File: config.mk
export PLATFORM = asap7
export DESIGN_NAME = corr_pair_scheduler
export DESIGN_NICKNAME = d
export VERILOG_FILES = /design/src/rtl/corr_pair_scheduler.sv
export SDC_FILE = /design/constraint.sdc
export NUM_CORES = 1
export LEC_CHECK = 0
export BUFFER_PORTS_ARGS = -buffer_cell BUFx2_ASAP7_75t_R
export CAP_MARGIN = 5
export CORE_UTILIZATION = 35
export CORNER = WC
export DETAILED_ROUTE_END_ITERATION = 8
export SLEW_MARGIN = 20
export SYNTH_ARGS = -nofsm -noshare
export SYNTH_HDL_FRONTEND = slang
export SYNTH_SLANG_ARGS = --single-unit
export TNS_END_PERCENT = 50
File: constraint.sdc
# times in ps, capacitances in fF
create_clock -name i_clk -period 3130 [get_ports i_clk]
set_input_delay 313 -clock i_clk [delete_from_list [all_inputs] [get_ports i_clk]]
set_output_delay 313 -clock i_clk [all_outputs]
set_load 0.5 [all_outputs]
File: src/rtl/corr_pair_scheduler.sv
// Walks every antenna pair (i<=j) of one snapshot through the correlator and
// stores each accumulated result in the covariance memory at its pair index.
//
// state    | meaning
// S_IDLE   | waiting for i_start
// S_STREAM | reading samples of pair (i,j) and streaming x/y beats
// S_WAIT   | last beat sent, waiting for the correlator result
// S_WRITE  | one-cycle write of the latched result, then next pair or done
// S_DONE   | one-cycle done pulse
// S_ERR    | one-cycle error pulse after result timeout
module corr_pair_scheduler #(
   parameter int DATA_WIDTH_BITS = 12,
   parameter int NUM_ANT         = 4,
   parameter int SNAP_LEN        = 256,
   parameter int ADDR_W          = 8,
   parameter int TIMEOUT         = 64,
   localparam int P      = NUM_ANT * (NUM_ANT + 1) / 2,
   localparam int ANT_W  = (NUM_ANT > 1) ? $clog2(NUM_ANT) : 1,
   localparam int PAIR_W = (P > 1) ? $clog2(P) : 1
) (
   input  logic                       i_clk,
   input  logic                       i_reset,
   input  logic                       i_start,
   output logic                       o_busy,
   output logic                       o_done,
   output logic                       o_error,
   output logic                       o_rd_en,
   output logic [ADDR_W-1:0]          o_rd_addr,
   output logic [ANT_W-1:0]           o_rd_ant_x,
   output logic [ANT_W-1:0]           o_rd_ant_y,
   input  logic [DATA_WIDTH_BITS-1:0] i_rd_x_r,
   input  logic [DATA_WIDTH_BITS-1:0] i_rd_x_c,
   input  logic [DATA_WIDTH_BITS-1:0] i_rd_y_r,
   input  logic [DATA_WIDTH_BITS-1:0] i_rd_y_c,
   output logic [DATA_WIDTH_BITS-1:0] o_x_r,
   output logic [DATA_WIDTH_BITS-1:0] o_x_c,
   output logic [DATA_WIDTH_BITS-1:0] o_y_r,
   output logic [DATA_WIDTH_BITS-1:0] o_y_c,
   output logic                       o_x_valid,
   output logic                       o_y_valid,
   output logic                       o_x_last,
   output logic                       o_y_last,
   input  logic                       i_ready_x,
   input  logic                       i_ready_y,
   input  logic                       i_res_valid,
   input  logic [30:0]                i_res_r,
   input  logic [30:0]                i_res_c,
   output logic                       o_wr_en,
   output logic [PAIR_W-1:0]          o_wr_addr,
   output logic [30:0]                o_wr_r,
   output logic [30:0]                o_wr_c
);

   localparam int DW    = DATA_WIDTH_BITS;
   localparam int BW    = 4 * DW + 1;
   localparam int TMR_W = $clog2(TIMEOUT + 1);
   localparam logic [ANT_W-1:0]  ANT_LAST  = ANT_W'(NUM_ANT - 1);
   localparam logic [PAIR_W-1:0] PAIR_LAST = PAIR_W'(P - 1);
   localparam logic [ADDR_W-1:0] ADDR_LAST = ADDR_W'(SNAP_LEN - 1);
   localparam logic [TMR_W-1:0]  TMR_LOAD  = TMR_W'(TIMEOUT - 1);

   typedef enum logic [2:0] {S_IDLE, S_STREAM, S_WAIT, S_WRITE, S_DONE, S_ERR} state_t;

   state_t              r_state, w_state_nxt;
   logic [PAIR_W-1:0]   r_pair;
   logic [ANT_W-1:0]    r_ant_i, r_ant_j;
   logic [ADDR_W-1:0]   r_rd_addr;
   logic                r_rd_all;
   logic                r_pend, r_pend_last;
   logic                r_out_valid, r_skid_valid;
   logic [BW-1:0]       r_out_beat, r_skid_beat;
   logic [TMR_W-1:0]    r_tmr;
   logic [30:0]         r_wr_r, r_wr_c;
   logic                w_xfer, w_last_xfer, w_rd_en;
   logic [BW-1:0]       w_rd_beat;

   assign w_xfer      = r_out_valid & i_ready_x & i_ready_y;
   assign w_last_xfer = w_xfer & r_out_beat[0];
   assign w_rd_beat   = {i_rd_x_r, i_rd_x_c, i_rd_y_r, i_rd_y_c, r_pend_last};
   // A read in flight landing on a stalled output goes to the skid, so hold off
   // a new read whenever that would leave no room for it.
   assign w_rd_en = (r_state == S_STREAM) & ~r_rd_all & ~r_skid_valid &
                    ~(r_out_valid & r_pend & ~w_xfer);

   always_ff @(posedge i_clk or posedge i_reset) begin
      if (i_reset) begin
         r_state      <= S_IDLE;
         r_pair       <= '0;
         r_ant_i      <= '0;
         r_ant_j      <= '0;
         r_rd_addr    <= '0;
         r_rd_all     <= 1'b0;
         r_pend       <= 1'b0;
         r_pend_last  <= 1'b0;
         r_out_valid  <= 1'b0;
         r_skid_valid <= 1'b0;
         r_out_beat   <= '0;
         r_skid_beat  <= '0;
         r_tmr        <= '0;
         r_wr_r       <= '0;
         r_wr_c       <= '0;
      end else begin
         r_state <= w_state_nxt;
         r_pend  <= w_rd_en;
         if (w_rd_en) begin
            r_pend_last <= (r_rd_addr == ADDR_LAST);
            if (r_rd_addr == ADDR_LAST) r_rd_all  <= 1'b1;
            else                        r_rd_addr <= r_rd_addr + ADDR_W'(1);
         end
         if (w_xfer || !r_out_valid) begin
            if (r_skid_valid) begin
               r_out_beat   <= r_skid_beat;
               r_out_valid  <= 1'b1;
               r_skid_valid <= r_pend;
               if (r_pend) r_skid_beat <= w_rd_beat;
            end else begin
               r_out_valid <= r_pend;
               if (r_pend) r_out_beat <= w_rd_beat;
            end
         end else if (r_pend) begin
            r_skid_beat  <= w_rd_beat;
            r_skid_valid <= 1'b1;
         end
         if (w_last_xfer) r_tmr <= TMR_LOAD;
         case (r_state)
            S_IDLE: if (i_start) begin
               r_pair    <= '0;
               r_ant_i   <= '0;
               r_ant_j   <= '0;
               r_rd_addr <= '0;
               r_rd_all  <= 1'b0;
            end
            S_WAIT: begin
               r_tmr <= r_tmr - TMR_W'(1);
               if (i_res_valid) begin
                  r_wr_r <= i_res_r;
                  r_wr_c <= i_res_c;
               end
            end
            S_WRITE: if (r_pair != PAIR_LAST) begin
               r_pair    <= r_pair + PAIR_W'(1);
               r_rd_addr <= '0;
               r_rd_all  <= 1'b0;
               if (r_ant_j == ANT_LAST) begin
                  r_ant_i <= r_ant_i + ANT_W'(1);
                  r_ant_j <= r_ant_i + ANT_W'(1);
               end else begin
                  r_ant_j <= r_ant_j + ANT_W'(1);
               end
            end
            default: ;
         endcase
      end
   end

   always_comb begin
      w_state_nxt = r_state;
      case (r_state)
         S_IDLE:   if (i_start) w_state_nxt = S_STREAM;
         S_STREAM: if (w_last_xfer) w_state_nxt = S_WAIT;
         S_WAIT: begin
            if (i_res_valid)                   w_state_nxt = S_WRITE;
            else if (r_tmr == TMR_W'(1))       w_state_nxt = S_ERR;
         end
         S_WRITE:  w_state_nxt = (r_pair == PAIR_LAST) ? S_DONE : S_STREAM;
         S_DONE:   w_state_nxt = S_IDLE;
         S_ERR:    w_state_nxt = S_IDLE;
         default:  w_state_nxt = S_IDLE;
      endcase
   end

   always_comb begin
      o_busy  = 1'b0;
      o_done  = 1'b0;
      o_error = 1'b0;
      o_wr_en = 1'b0;
      case (r_state)
         S_STREAM, S_WAIT: o_busy = 1'b1;
         S_WRITE: begin
            o_busy  = 1'b1;
            o_wr_en = 1'b1;
         end
         S_DONE:  o_done  = 1'b1;
         S_ERR:   o_error = 1'b1;
         default: ;
      endcase
   end

   assign o_rd_en    = w_rd_en;
   assign o_rd_addr  = r_rd_addr;
   assign o_rd_ant_x = r_ant_i;
   assign o_rd_ant_y = r_ant_j;
   assign o_x_r      = r_out_beat[4*DW:3*DW+1];
   assign o_x_c      = r_out_beat[3*DW:2*DW+1];
   assign o_y_r      = r_out_beat[2*DW:DW+1];
   assign o_y_c      = r_out_beat[DW:1];
   assign o_x_valid  = r_out_valid;
   assign o_y_valid  = r_out_valid;
   assign o_x_last   = r_out_valid & r_out_beat[0];
   assign o_y_last   = r_out_valid & r_out_beat[0];
   assign o_wr_addr  = r_pair;
   assign o_wr_r     = r_wr_r;
   assign o_wr_c     = r_wr_c;

endmodule
== Word level (Yosys, flattened, before mapping) ==
Index checks and enable logic that the tools add are counted.
Word-level totals
  register bits: 191
  bits of input ports: 116
  output and inout bits: 135
  logic and storage cells: 103
Cells by class
  add/subtract/negate cells: 5
  equal/unequal tests: 16
  multiplexer cells: 41
  bitwise gates (word level): 13
  reduce and logical (&&, ||, !) cells: 13
Operator list (count)
  49-bit 2-to-1 mux: 5
  8-bit 2-to-1 mux: 4
  8-bit case mux with 2 select lines: 1
  3-bit 2-to-1 mux: 5
  7-bit 2-to-1 mux: 2
  1-bit 2-to-1 mux: 12
  3-bit case mux with 4 select lines: 1
  2-bit 2-to-1 mux: 5
  2-bit != test (second input constant): 5
  1-bit bitwise AND: 9
  8-bit by 1-bit adder with 8-bit output (second input constant): 1
  8-bit == test (second input constant): 1
  4-bit 2-to-1 mux: 2
  2-bit case mux with 2 select lines: 2
  4-bit case mux with 2 select lines: 1
  2-bit nonzero test: 4
  7-bit by 1-bit == test with 1-bit output (second input constant): 1
  7-bit by 1-bit subtractor with 7-bit output (second input constant): 1
  3-bit by 2-bit == test with 1-bit output (second input constant): 2
  3-bit == test (second input constant): 2
  3-bit AND reduction: 2
  2-bit by 1-bit adder with 2-bit output (second input constant): 2
  4-bit by 1-bit adder with 4-bit output (second input constant): 1
  4-bit == test (second input constant): 1
  other kinds (12): 16

== Logic depth before layout (Yosys ltp) ==
Gate-level depths: netlist of the first run.
  word-level depth: 9
  mapped depth: 7

== Least setup slack after synthesis of the first run ==
Ideal clock, no wire load.
  kind: input -> output
  from: input port i_ready_x
  to: output port o_rd_en
  arrival time: 395.0 ps
  data required time: 2817.0 ps
  slack: 2422.0 ps
  stages: 2
  path through: AO211x2 AND2x2
Between the ends
  cells in the longest elaborated chain, start to end: 6
RTL lines
  from (decl): line 43  | input logic i_ready_x,
  1-bit bitwise AND (2 in series): line 77  | assign w_xfer = r_out_valid & i_ready_x & i_ready_y;
  1-bit inverter: line 83  | ~(r_out_valid & r_pend & ~w_xfer);
  1-bit bitwise AND: line 83
  1-bit inverter: line 83
  1-bit bitwise AND: line 82  | assign w_rd_en = (r_state == S_STREAM) & ~r_rd_all & ~r_skid_valid &
  to (decl): line 27  | output logic o_rd_en,
Every way passes these cells.

== Final worst setup path of the first run ==
  from: input port i_ready_y
  to: register r_out_beat[42]
Between the ends
  cells in the longest elaborated chain, start to end: 3
RTL lines
  from (decl): line 44  | input logic i_ready_y,
  1-bit bitwise AND: line 77
  1-bit logical OR: line 110  | if (w_xfer || !r_out_valid) begin
  2-bit AND reduction (no line)
  to (signal assigned): line 112  | r_out_beat <= r_skid_beat;
  to (signal assigned): line 118  | if (r_pend) r_out_beat <= w_rd_beat;
  to (decl): line 71  | logic [BW-1:0] r_out_beat, r_skid_beat;
Every way passes these cells.
A chain may end at the register's enable or synchronous reset.

==> impl_results.md, run 1 <==
- I/O pin total: about 250
- Multi-input logic area: about 54 um^2
- Largest cells by area after synthesis: DFFASRHQNx1, OA21x2, NOR2x1
- Die height: 22.0 um
- Clk Latency, worst-skew pair: 131 ps
- Slew @ Worst Pin: between 200 and 250 ps
- Setup Skew: 8.54 ps
- Reg2reg start: r_skid_valid
- Run status: finished clean
- Final-report setup violation count: 0
- Tightest Hold Check Type: reg2reg
- Tcrit/Tclk final: 25.5%
- H-tree Lvls: 4
- Area grow syn2layout: 21.7%
- Reg2Reg Setup Slack: between 2000 and 2500 ps
- Critical Path RT: between 3000 and 4000 ps
- RSZ-0062 raised after global routing: no
- Vias in the first global route: 8900
- Post-CTS Hold Fix Bufs: 0
- Critical Path End Type: flip-flop
- Warnings, synthesis: 1
- Slew Limit Fails: 0
- Nets@finish: roughly 1500
- Register area: between 70 and 80 um^2
- Maximum vdd ir drop: a little over 0.0004 V
- CTS buffer count: 17
- Post-synthesis sequential area ratio: ~50%
- Reg-to-Reg End: r_out_beat[42]
- Worst Setup Path Type: in2reg
- Min Tclk post-route: roughly 800 ps
- Top FF cell, synth: DFFASRHQNx1
- Worst Setup EP: r_out_beat[42]
- Post-CTS Setup Bufs: 0
- DRC: 0
- Synthesized area per cell: between 0.1 and 0.15 um^2
- Die Width: between 20 and 25 um
- Initial core utilization: a little over a third
- DP HPWL: ~2.1 mm
- Ys async rst share: 100%
- Crit Path Max Fanout: 47
- Post-route ant nets: 0
- CTS sink cnt: around 190
- GR Util M3: 12.8%
- Max cap viols: 0
- Largest net degree at the start of global routing: between 70 and 80
- Share of the synthesized area in the top cell type: approximately half
- Worst path arrival time: 882 ps
- Maximum clock rate: 1250 MHz
- Placeable core region: 394 um^2
- CTS clk-pin slew, worst paths: ~26 ps
- Cells after synthesis: around 1000
- Area leader, netlist: DFFASRHQNx1
- Power Dens Cells: ~1600 nW/um^2
- Via density: approximately 6.3
- IO buf count: between 200 and 300
- Cell Area, Synth: 141 um^2
- Total GRT Usage: between 7 and 8%
- Root Driver: BUFx4
- Relative slew slack: 29.8%
- Clk buf depth: 2
- Top-count cell post-synth: DFFASRHQNx1
- TritonCTS clock tree: built
- Worst Setup SP: i_ready_y
- Number of DRC markers in iteration 0: 128
- GRT overflow: 0
- # fillers: 2059
- Routed length per instance: around 1.9 um
- Std-Cell Rows: 73
- Initial DRT Pass Iterations: 3
- Global-route M4 utilization: 4.14%
- Flops & latches, synth: around 190
- Count of final hold-check violations: 0
- Kind of start point of the critical path: input port
- Commonest cells post-synth: DFFASRHQNx1, INVx1, OA21x2
- Share of cells above drive strength 1: 37.7%
- Post-CTS Resized: 0
- Busiest grt layer: M2
- Worst Reg-to-Reg Cells: 6
- Detailed-route via count: roughly 9500
- Power Total: between 200 and 300 uW
- GR Util M2: ~17%
- Lkg Pwr: 1.62 uW
- N_diodes: 0
- Placer Congestion: around 0.56
- First-pass GRT wire length: ~4.6 mm
- Full die area: roughly 490 um^2
- WL final: between 2 and 3 mm
- Setup TNS: 0 ps
- Cell variety after synth: 35
==> flip-flops by register name, summed over array words and instances (netlist names), 2 cells and up <==
name         cells
r_skid_beat     49
r_tmr            7
o_rd_ant_y       2
r_state          3
o_rd_addr        8
o_wr_r          31
o_rd_ant_x       2
o_wr_c          31
r_out_beat      49
o_wr_addr        4
==> metrics by stage <==
stage               cells  setup slack (ps)  hold slack [ps]  area (um^2)  util [%]
floorplan            1186              1896             98.8          149         -
global placement     1485              2228              101          164      41.7
detailed placement   1485              2216              101          164      41.7
CTS                  1517              2329              101          170      43.2
global route         1521              2303              103          171      43.4
finish               1521              2331              100          171      43.4
==> cells by family (layout without fill, tap and decap cells) <==
family | after synthesis | count (layout) | share of synthesized area (%)
xor+xnor | 3 | 3 | 0.342
simple gates | 295 | 295 | 18.8
buf+inv | 252 | 441 | 10.4
other cells | 1 | 191 | 0.0311
flops | 191 | 191 | 51.5
compound gates | 254 | 254 | 19.0
==> cells in the final DEF, fill, tap and decap left out, types with 2 or more instances in the layout <==
master	count
AOI21x1	49
AND2x2	11
AO21x1	60
BUFx12f	2
OAI21x1	3
INVx4	6
BUFx5	4
OR2x2	67
INVx5	2
AND5x1	3
BUFx2	252
INVx3	3
DFFASRHQNx1	191
XNOR2x2	2
NOR2x1	103
AOI211x1	3
INVx2	2
INVx1	141
OA211x2	8
OR4x1	8
AND3x1	15
BUFx10	20
AND4x1	11
OR3x1	15
OR5x1	4
BUFx3	2
NAND2x1	56
TIEHIx1	191
CKINVDCx6p67	2
OA21x2	125
==> routing by layer <==
layer,wire length (um),vias to the layer above,share of wire [%]
M7,0,-,0
M6,0,0,0
M5,147,0,5.1
M4,334,138,12
M3,1250,498,43
M2,1160,5225,40
M1,-,3650,-
==> worst max-delay path, stage by stage <==
cell and delay [ps]:
BUFx2 28, AO21x1 54, OA21x2 99, BUFx5 114
BUFx3 144, NOR2x1 50, AOI21x1 27
==> final cells by class <==
cell class,instances,share of cell area [%]
sequential,191,42.4
clock buffer,20,2.31
timing repair buffer,263,11.8
tap,146,2.49
clock inverter,12,1.07
inverter,146,3.82
multi-input combinational,552,31.3
tie,191,4.89
==> power by group <==
group          internal, uW  switching (uW)
clock network          22.4            22.1
logic                  61.4            58.9
registers              94.5            13.0
total                   178            94.0
==> how the worst min path moves through the flow <==
stage,startpoint,to,depth (start not counted)
2_1_floorplan,o_rd_addr[7],o_rd_addr[7],1
3_3_place_gp,r_skid_beat[27],r_skid_beat[27],2
3_5_place_dp,r_skid_beat[8],r_skid_beat[8],2
4_1_cts,r_skid_beat[31],r_skid_beat[31],2
5_1_grt,r_skid_beat[8],r_skid_beat[8],2
6_report,r_skid_beat[31],r_skid_beat[31],2
Note: power is estimated with default switching activity, not from simulation.
==> inputs of run 2 (changes only) <==
--- a/config.mk
+++ b/config.mk
@@ -5,6 +5,7 @@
 export SDC_FILE = /design/constraint.sdc
 export NUM_CORES = 1
 export LEC_CHECK = 0
+export ABC_AREA = 1
 export BUFFER_PORTS_ARGS = -buffer_cell BUFx2_ASAP7_75t_R
 export CAP_MARGIN = 5
 export CORE_UTILIZATION = 35
==> constraint.sdc (replaced) <==
# times in ps, capacitances in fF
create_clock -name i_clk -period 690 [get_ports i_clk]
set_input_delay 69 -clock i_clk [delete_from_list [all_inputs] [get_ports i_clk]]
set_output_delay 69 -clock i_clk [all_outputs]
set_load 0.5 [all_outputs]
==> run 2 against run 1 <==
- hold slack lost 90 ps
- routed wire length increased by 3.3%
- non-clock buffer count is 179 higher
- die area is 1.1% lower
- sequential cell count unchanged
- area after synthesis is 1.2% lower
- synthesized cell count increased by 0.90%
- cell area rose by 6.7%
- combinational power rose to 4.8 times the previous value
- count of clock-buffer cells in the layout is 2 higher
- largest cell class unchanged
==> impl_results.md, run 2 <==
- Setup TNS: 0 ps
- Layout Cells excl Fill: roughly 1700
- Reg-to-Reg End: r_out_beat[1]
- Kind of start point of the critical path: flip-flop
- Power Total: about 1300 uW
- Top-count cell post-synth: DFFASRHQNx1
- Clk buf depth: 2
- Post-route ant nets: 0
- Initial DRT Pass Iterations: 4
- Share of cells above drive strength 1: around 36%
- Count of final hold-check violations: 0
- Ys async rst share: 100%
- DRC: 0
- IO buf count: 250
- CTS clk-pin slew, worst paths: 27 ps
- Clk Latency, worst-skew pair: 130 ps
- Post-synthesis sequential area ratio: 52.2%
- Hold Path Depth: 4
- HP Start: i_res_r[1]
- Largest cells by area after synthesis: DFFASRHQNx1, AO21x1, NOR2x1
- Cells after synthesis: 1005
- Placeable core region: around 390 um^2
- Full die area: a little under 500 um^2
- Share of the synthesized area in the top cell type: roughly 52%
- Die Width: 21.9 um
- TritonCTS clock tree: built
- Die height: around 22 um
- Crit Path Max Fanout: 9
- Area grow syn2layout: 31.4%
- Tightest Hold Check Type: in2reg
- Synthesized area per cell: 0.138 um^2
- Reg2Reg Setup Slack: between 150 and 200 ps
- Worst path arrival time: about 450 ps
- Power Dens Cells: 7010 nW/um^2
- DRT M2 WL: between 1 and 1.5 mm
- Detailed-route via count: approximately 10000
- Commonest cells after routing, fill and taps aside: BUFx2, DFFASRHQNx1, TIEHIx1
- Via density: about 6
- Post-CTS Resized: 0
- N_diodes: 0
- Largest net degree at the start of global routing: 95
- Maximum clock rate: around 1900 MHz
- RSZ-0062 raised after global routing: no
- Number of DRC markers in iteration 0: approximately 210
- Setup Skew: between 8 and 9 ps
- Reg2reg start: r_skid_valid
- Placed Cells: roughly 1500
- Commonest cells post-synth: DFFASRHQNx1, AO21x1, INVx1
- Commonest non-fill, non-tap cell in the layout: BUFx2
- Run status: finished clean
- Placer Congestion: 0.560
- GRT overflow: 0
- CTS buffer count: 17
- Slew Limit Fails: 0
- Cell Area, Synth: around 140 um^2
- Max cap viols: 0
- Largest registers: r_out_beat: 49 flops, r_skid_beat: 49 flops
- Std-Cell Rows: 73
- Cell variety after synth: 28
- Worst Setup Path Type: reg2out
- Hold Path End: o_wr_r[1]
- Root Driver: BUFx4
- Min Tclk post-route: approximately 520 ps
- Total GRT Usage: ~7.6%
- Flops & latches, synth: around 190
- Warnings, synthesis: 1
- Final-report setup violation count: 0
- Post-CTS Setup Bufs: 0
- I/O pin total: 251
- Vias in the first global route: between 9000 and 10000
- Relative slew slack: between 30% and 40%
- Initial core utilization: around 35%
- CTS sink cnt: between 150 and 200
- Tcrit/Tclk final: 75.6%
- Top FF cell, synth: DFFASRHQNx1
- Lkg Pwr: 1.73 uW
- WL final: 2.99 mm
- Worst Reg-to-Reg Cells: 5
- Critical Path RT: 621 ps
- Area leader, netlist: DFFASRHQNx1
- Slew @ Worst Pin: 218 ps
- Maximum vdd ir drop: ~0.0021 V
- Nets@finish: 1668
- WL M4: ~360 um
- Critical Path End Type: output port
- First-pass GRT wire length: around 4.8 mm
- H-tree Lvls: 4
- DP HPWL: slightly above 2 mm
- M3 WL: 1.29 mm
- Routed length per instance: 1.75 um
- Worst Setup SP: r_state[1]
run 2: worst max-delay path by stage:
stage / to / slack, ps / depth (start not counted)
2_1_floorplan: o_rd_addr[0] / 175 / 1
3_3_place_gp: o_wr_r[28] / 215 / 6
3_5_place_dp: o_wr_r[28] / 212 / 6
4_1_cts: o_rd_en / 157 / 5
5_1_grt: o_rd_en / 142 / 5
6_report: o_rd_en / 168 / 5
run 2: cells by family after synthesis:
logic type | Yosys count | share of synthesized area, %
simple gates | 307 | 20.0
buf+inv | 253 | 10.4
compound gates | 250 | 17.1
flops | 191 | 52.2
xor+xnor | 3 | 0.347
other cells | 1 | 0.0315
run 2: area by class of cell:
cell class	count	area [um^2]
Inverter	149	6.68
Clock buffer	22	4.39
Fill cell	2006	209
Tie cell	191	8.35
Tap cell	146	4.26
Multi-Input combinational cell	560	51.9
Timing Repair Buffer	442	33.3
Sequential cell	191	72.4
Clock inverter	10	1.06
run 2: through the flow:
stage	setup slack, ps	hold slack, ps	cell area (um^2)	util (%)
after CTS	157	2.97	181	46.1
final	168	10.9	182	46.6
after floorplan	175	80.3	147	-
after detailed placement	212	91.6	163	41.7
after global routing	142	0.0137	182	46.6
after global placement	215	92.5	163	41.7
run 2: power by group:
part / total (uW) / internal, uW / switching [uW]
Combinational: 577 / 298 / 278
Clock: 205 / 109 / 95.8
Sequential: 496 / 420 / 75.5
run 2: what timing repair did:
item / CTS / global route
setup endpoints to repair: 0 / 0
hold endpoints to repair: 223 / 27
hold buffers: 161 / 15
run 2: routing by layer:
metal  track usage, %  share of wire (%)  vias to the layer above
M7                  0                  0                        -
M3               13.3                 43                      662
M5               2.59                4.1                        4
M1                  -                  -                     4014
M2               18.3                 41                     5603
M6                  0               0.10                        0
M4               3.56                 12                      145
run 2: worst max-delay path, stage by stage, from the launching register on:
cell,delay (ps)
DFFASRHQNx1,127
INVx2,38
NOR2x1,29
NAND3x1,36
NOR2x2,49
BUFx2,42
==> inputs of run 3 (changes only) <==
--- a/config.mk
+++ b/config.mk
@@ -5,7 +5,7 @@
 export SDC_FILE = /design/constraint.sdc
 export NUM_CORES = 1
 export LEC_CHECK = 0
-export ABC_AREA = 1
+export ABC_AREA = 0
 export BUFFER_PORTS_ARGS = -buffer_cell BUFx2_ASAP7_75t_R
 export CAP_MARGIN = 5
 export CORE_UTILIZATION = 35
==> constraint.sdc (replaced) <==
# times in ps, capacitances in fF
create_clock -name i_clk -period 455 [get_ports i_clk]
set_input_delay 45.5 -clock i_clk [delete_from_list [all_inputs] [get_ports i_clk]]
set_output_delay 45.5 -clock i_clk [all_outputs]
set_load 0.5 [all_outputs]
==> run 3 against run 2 <==
- clock power up 50%
- clock skew up 0.56 ps
- hold slack improved by 1.8 ps
- sequential cell count stayed put
- power increased by 58%
- global-route usage grew 0.85 points
- cell area is 6.3% higher
- largest power group unchanged
==> impl_results.md, run 3 (synthesized netlist as in run 1, its figures left out) <==
- Run status: finished clean
- Clk Latency, worst-skew pair: roughly 140 ps
- Vias in the first global route: between 10000 and 15000
- H-tree Lvls: 4
- Placer Congestion: 0.556
- Worst Setup Path Type: reg2out
- Full die area: around 500 um^2
- Initial DRT Pass Iterations: 4
- Nets@finish: between 1500 and 2000
- Relative slew slack: between 40% and 50%
- Maximum vdd ir drop: about 0.0029 V
- GR Util M3: roughly 16%
- N_diodes: 0
- GR Util M2: about a fifth
- Std-Cell Rows: between 70 and 80
- Die height: approximately 22 um
- Slew Limit Fails: 0
- DP HPWL: 2.23 mm
- Global-route M4 utilization: 3.88%
- WL final: ~3.3 mm
- Commonest non-fill, non-tap cell in the layout: BUFx2
- Post-route ant nets: 0
- Reg2Reg Setup Slack: approximately 18 ps
- Number of DRC markers in iteration 0: 190
- Critical path's slowest cell: DFFASRHQNx1
- CTS buffer count: 17
- Layout Cells excl Fill: 1838
- Tcrit/Tclk final: approximately 99%
- DRC: 0
- M3 WL: approximately 1.5 mm
- First-pass GRT wire length: 5.25 mm
- RSZ-0062 raised after global routing: yes
- I/O pin total: 251
- Busiest grt layer: M2
- Slew @ Worst Pin: between 150 and 200 ps
- Setup Skew: approximately 8.8 ps
- TritonCTS clock tree: built
- Via density: roughly 6.0
- Critical path's top delay family: simple AND/OR/NAND/NOR gates
- Clk buf depth: 2
- Worst path arrival time: around 410 ps
- Setup TNS: 0 ps
- Total GRT Usage: between 8 and 9%
- CTS sink cnt: between 150 and 200
- Placed Cells: about 1500
- Final-report setup violation count: 0
- Power Dens Cells: between 10000 and 15000 nW/um^2
- Crit Path Max Fanout: 3
- Placeable core region: ~390 um^2
- Area grow syn2layout: 37.9%
- Detailed-route via count: 11055
- Worst-path cell chain: BUFx3 > AND3x1 > AND3x4 > AND2x4 > BUFx6f
- Share of cells above drive strength 1: around 49%
- Commonest cells after routing, fill and taps aside: BUFx2, DFFASRHQNx1, TIEHIx1
- Min Tclk post-route: 452 ps
- Tightest Hold Check Type: in2reg
- Root Driver: BUFx4
- Largest registers: r_out_beat: 49 flops, r_skid_beat: 49 flops
- Design area: around 190 um^2
- Die Width: approximately 22 um
- Post-DP Area: ~170 um^2
- GRT overflow: 0
- WP buf/inv: 2
- Initial core utilization: 35.7%
- Critical Path RT: approximately 410 ps
- CTS clk-pin slew, worst paths: 27 ps
- Max cap viols: 0
- Maximum clock rate: around 2200 MHz
- Hold_ws: between 10 and 15 ps
- Count of final hold-check violations: 0
- Crit-path max cell delay: 91 ps
- Critical Path End Type: output port
- Largest net degree at the start of global routing: 61
- Routed length per instance: about 1.8 um
- IO buf count: between 200 and 300
- Kind of start point of the critical path: flip-flop
- DRT M2 WL: about 1.3 mm
- WL M4: 347 um
- Place WS: ~38 ps
- Lkg Pwr: 1.93 uW
- Final WS setup: ~3.3 ps
run 3: cell count changes in the layout (fill, tap and decap cells not counted), sizes merged, moves of 39 or more:
| cell | before | now |
|---|---|---|
| OR2 | 1 | 67 |
| AOI21 | 10 | 49 |
| AO21 | 165 | 61 |
| AND3 | 70 | 16 |
| OA21 | 54 | 125 |
| BUF | 464 | 606 |
run 3: area by class of cell:
cell class                 count  area [um^2]
tap                          146         4.26
tie                          191         8.35
sequential                   191         72.4
multi-input combinational    552         53.7
inverter                     146         6.62
fill                        1971          200
timing repair buffer         582         43.4
clock inverter                 6        0.598
clock buffer                  24         4.45
run 3: worst paths after layout:
path	cells after the start	to	start
worst max register to register	6	r_skid_beat[32]	o_x_valid
max in group asynchronous	6	o_rd_ant_x[1]	i_reset
worst min register to register	3	r_out_beat[12]	r_out_beat[12]
min in group asynchronous	5	o_wr_r[15]	i_reset
worst min-delay path	5	r_state[2]	i_res_valid
worst max-delay path	5	o_rd_en	r_state[2]
run 3: tightest hold or removal path, delay by kind of cell:
family / cells / cell delay [ps]
compound gates: 1 / 15
simple gates: 2 / 64
buf+inv: 2 / 47
run 3: metrics by stage:
stage / power, uW / utilization, %
CTS: 2020 / 49.0
global placement: 1600 / 42.2
finish: 2020 / 49.2
detailed placement: 1610 / 42.2
global route: 2100 / 49.2
floorplan: 1430 / -
run 3: repair_timing:
| item | 4_1_cts | 5_1_grt |
|---|---|---|
| endpoints found under the setup margin | 4 | 8 |
| hold buffers | 283 | 6 |
| hold endpoints to repair | 248 | 6 |
| gates resized for setup | 7 | 2 |
| pin swaps | 2 | 1 |
| setup buffers | 9 | 4 |
| cloned | 0 | 0 |
run 3: where the power goes:
| part | internal (uW) | switching (uW) | leakage [uW] |
|---|---|---|---|
| Combinational | 520 | 454 | 1.35 |
| Clock | 163 | 144 | 0.100 |
| Sequential | 650 | 83.4 | 0.479 |
run 3: per-layer routing:
layer	up-vias	share of wire [%]
M1	4286	-
M2	6010	39
M3	618	47
M4	141	11
M5	0	3.9
M6	0	0
M7	-	0
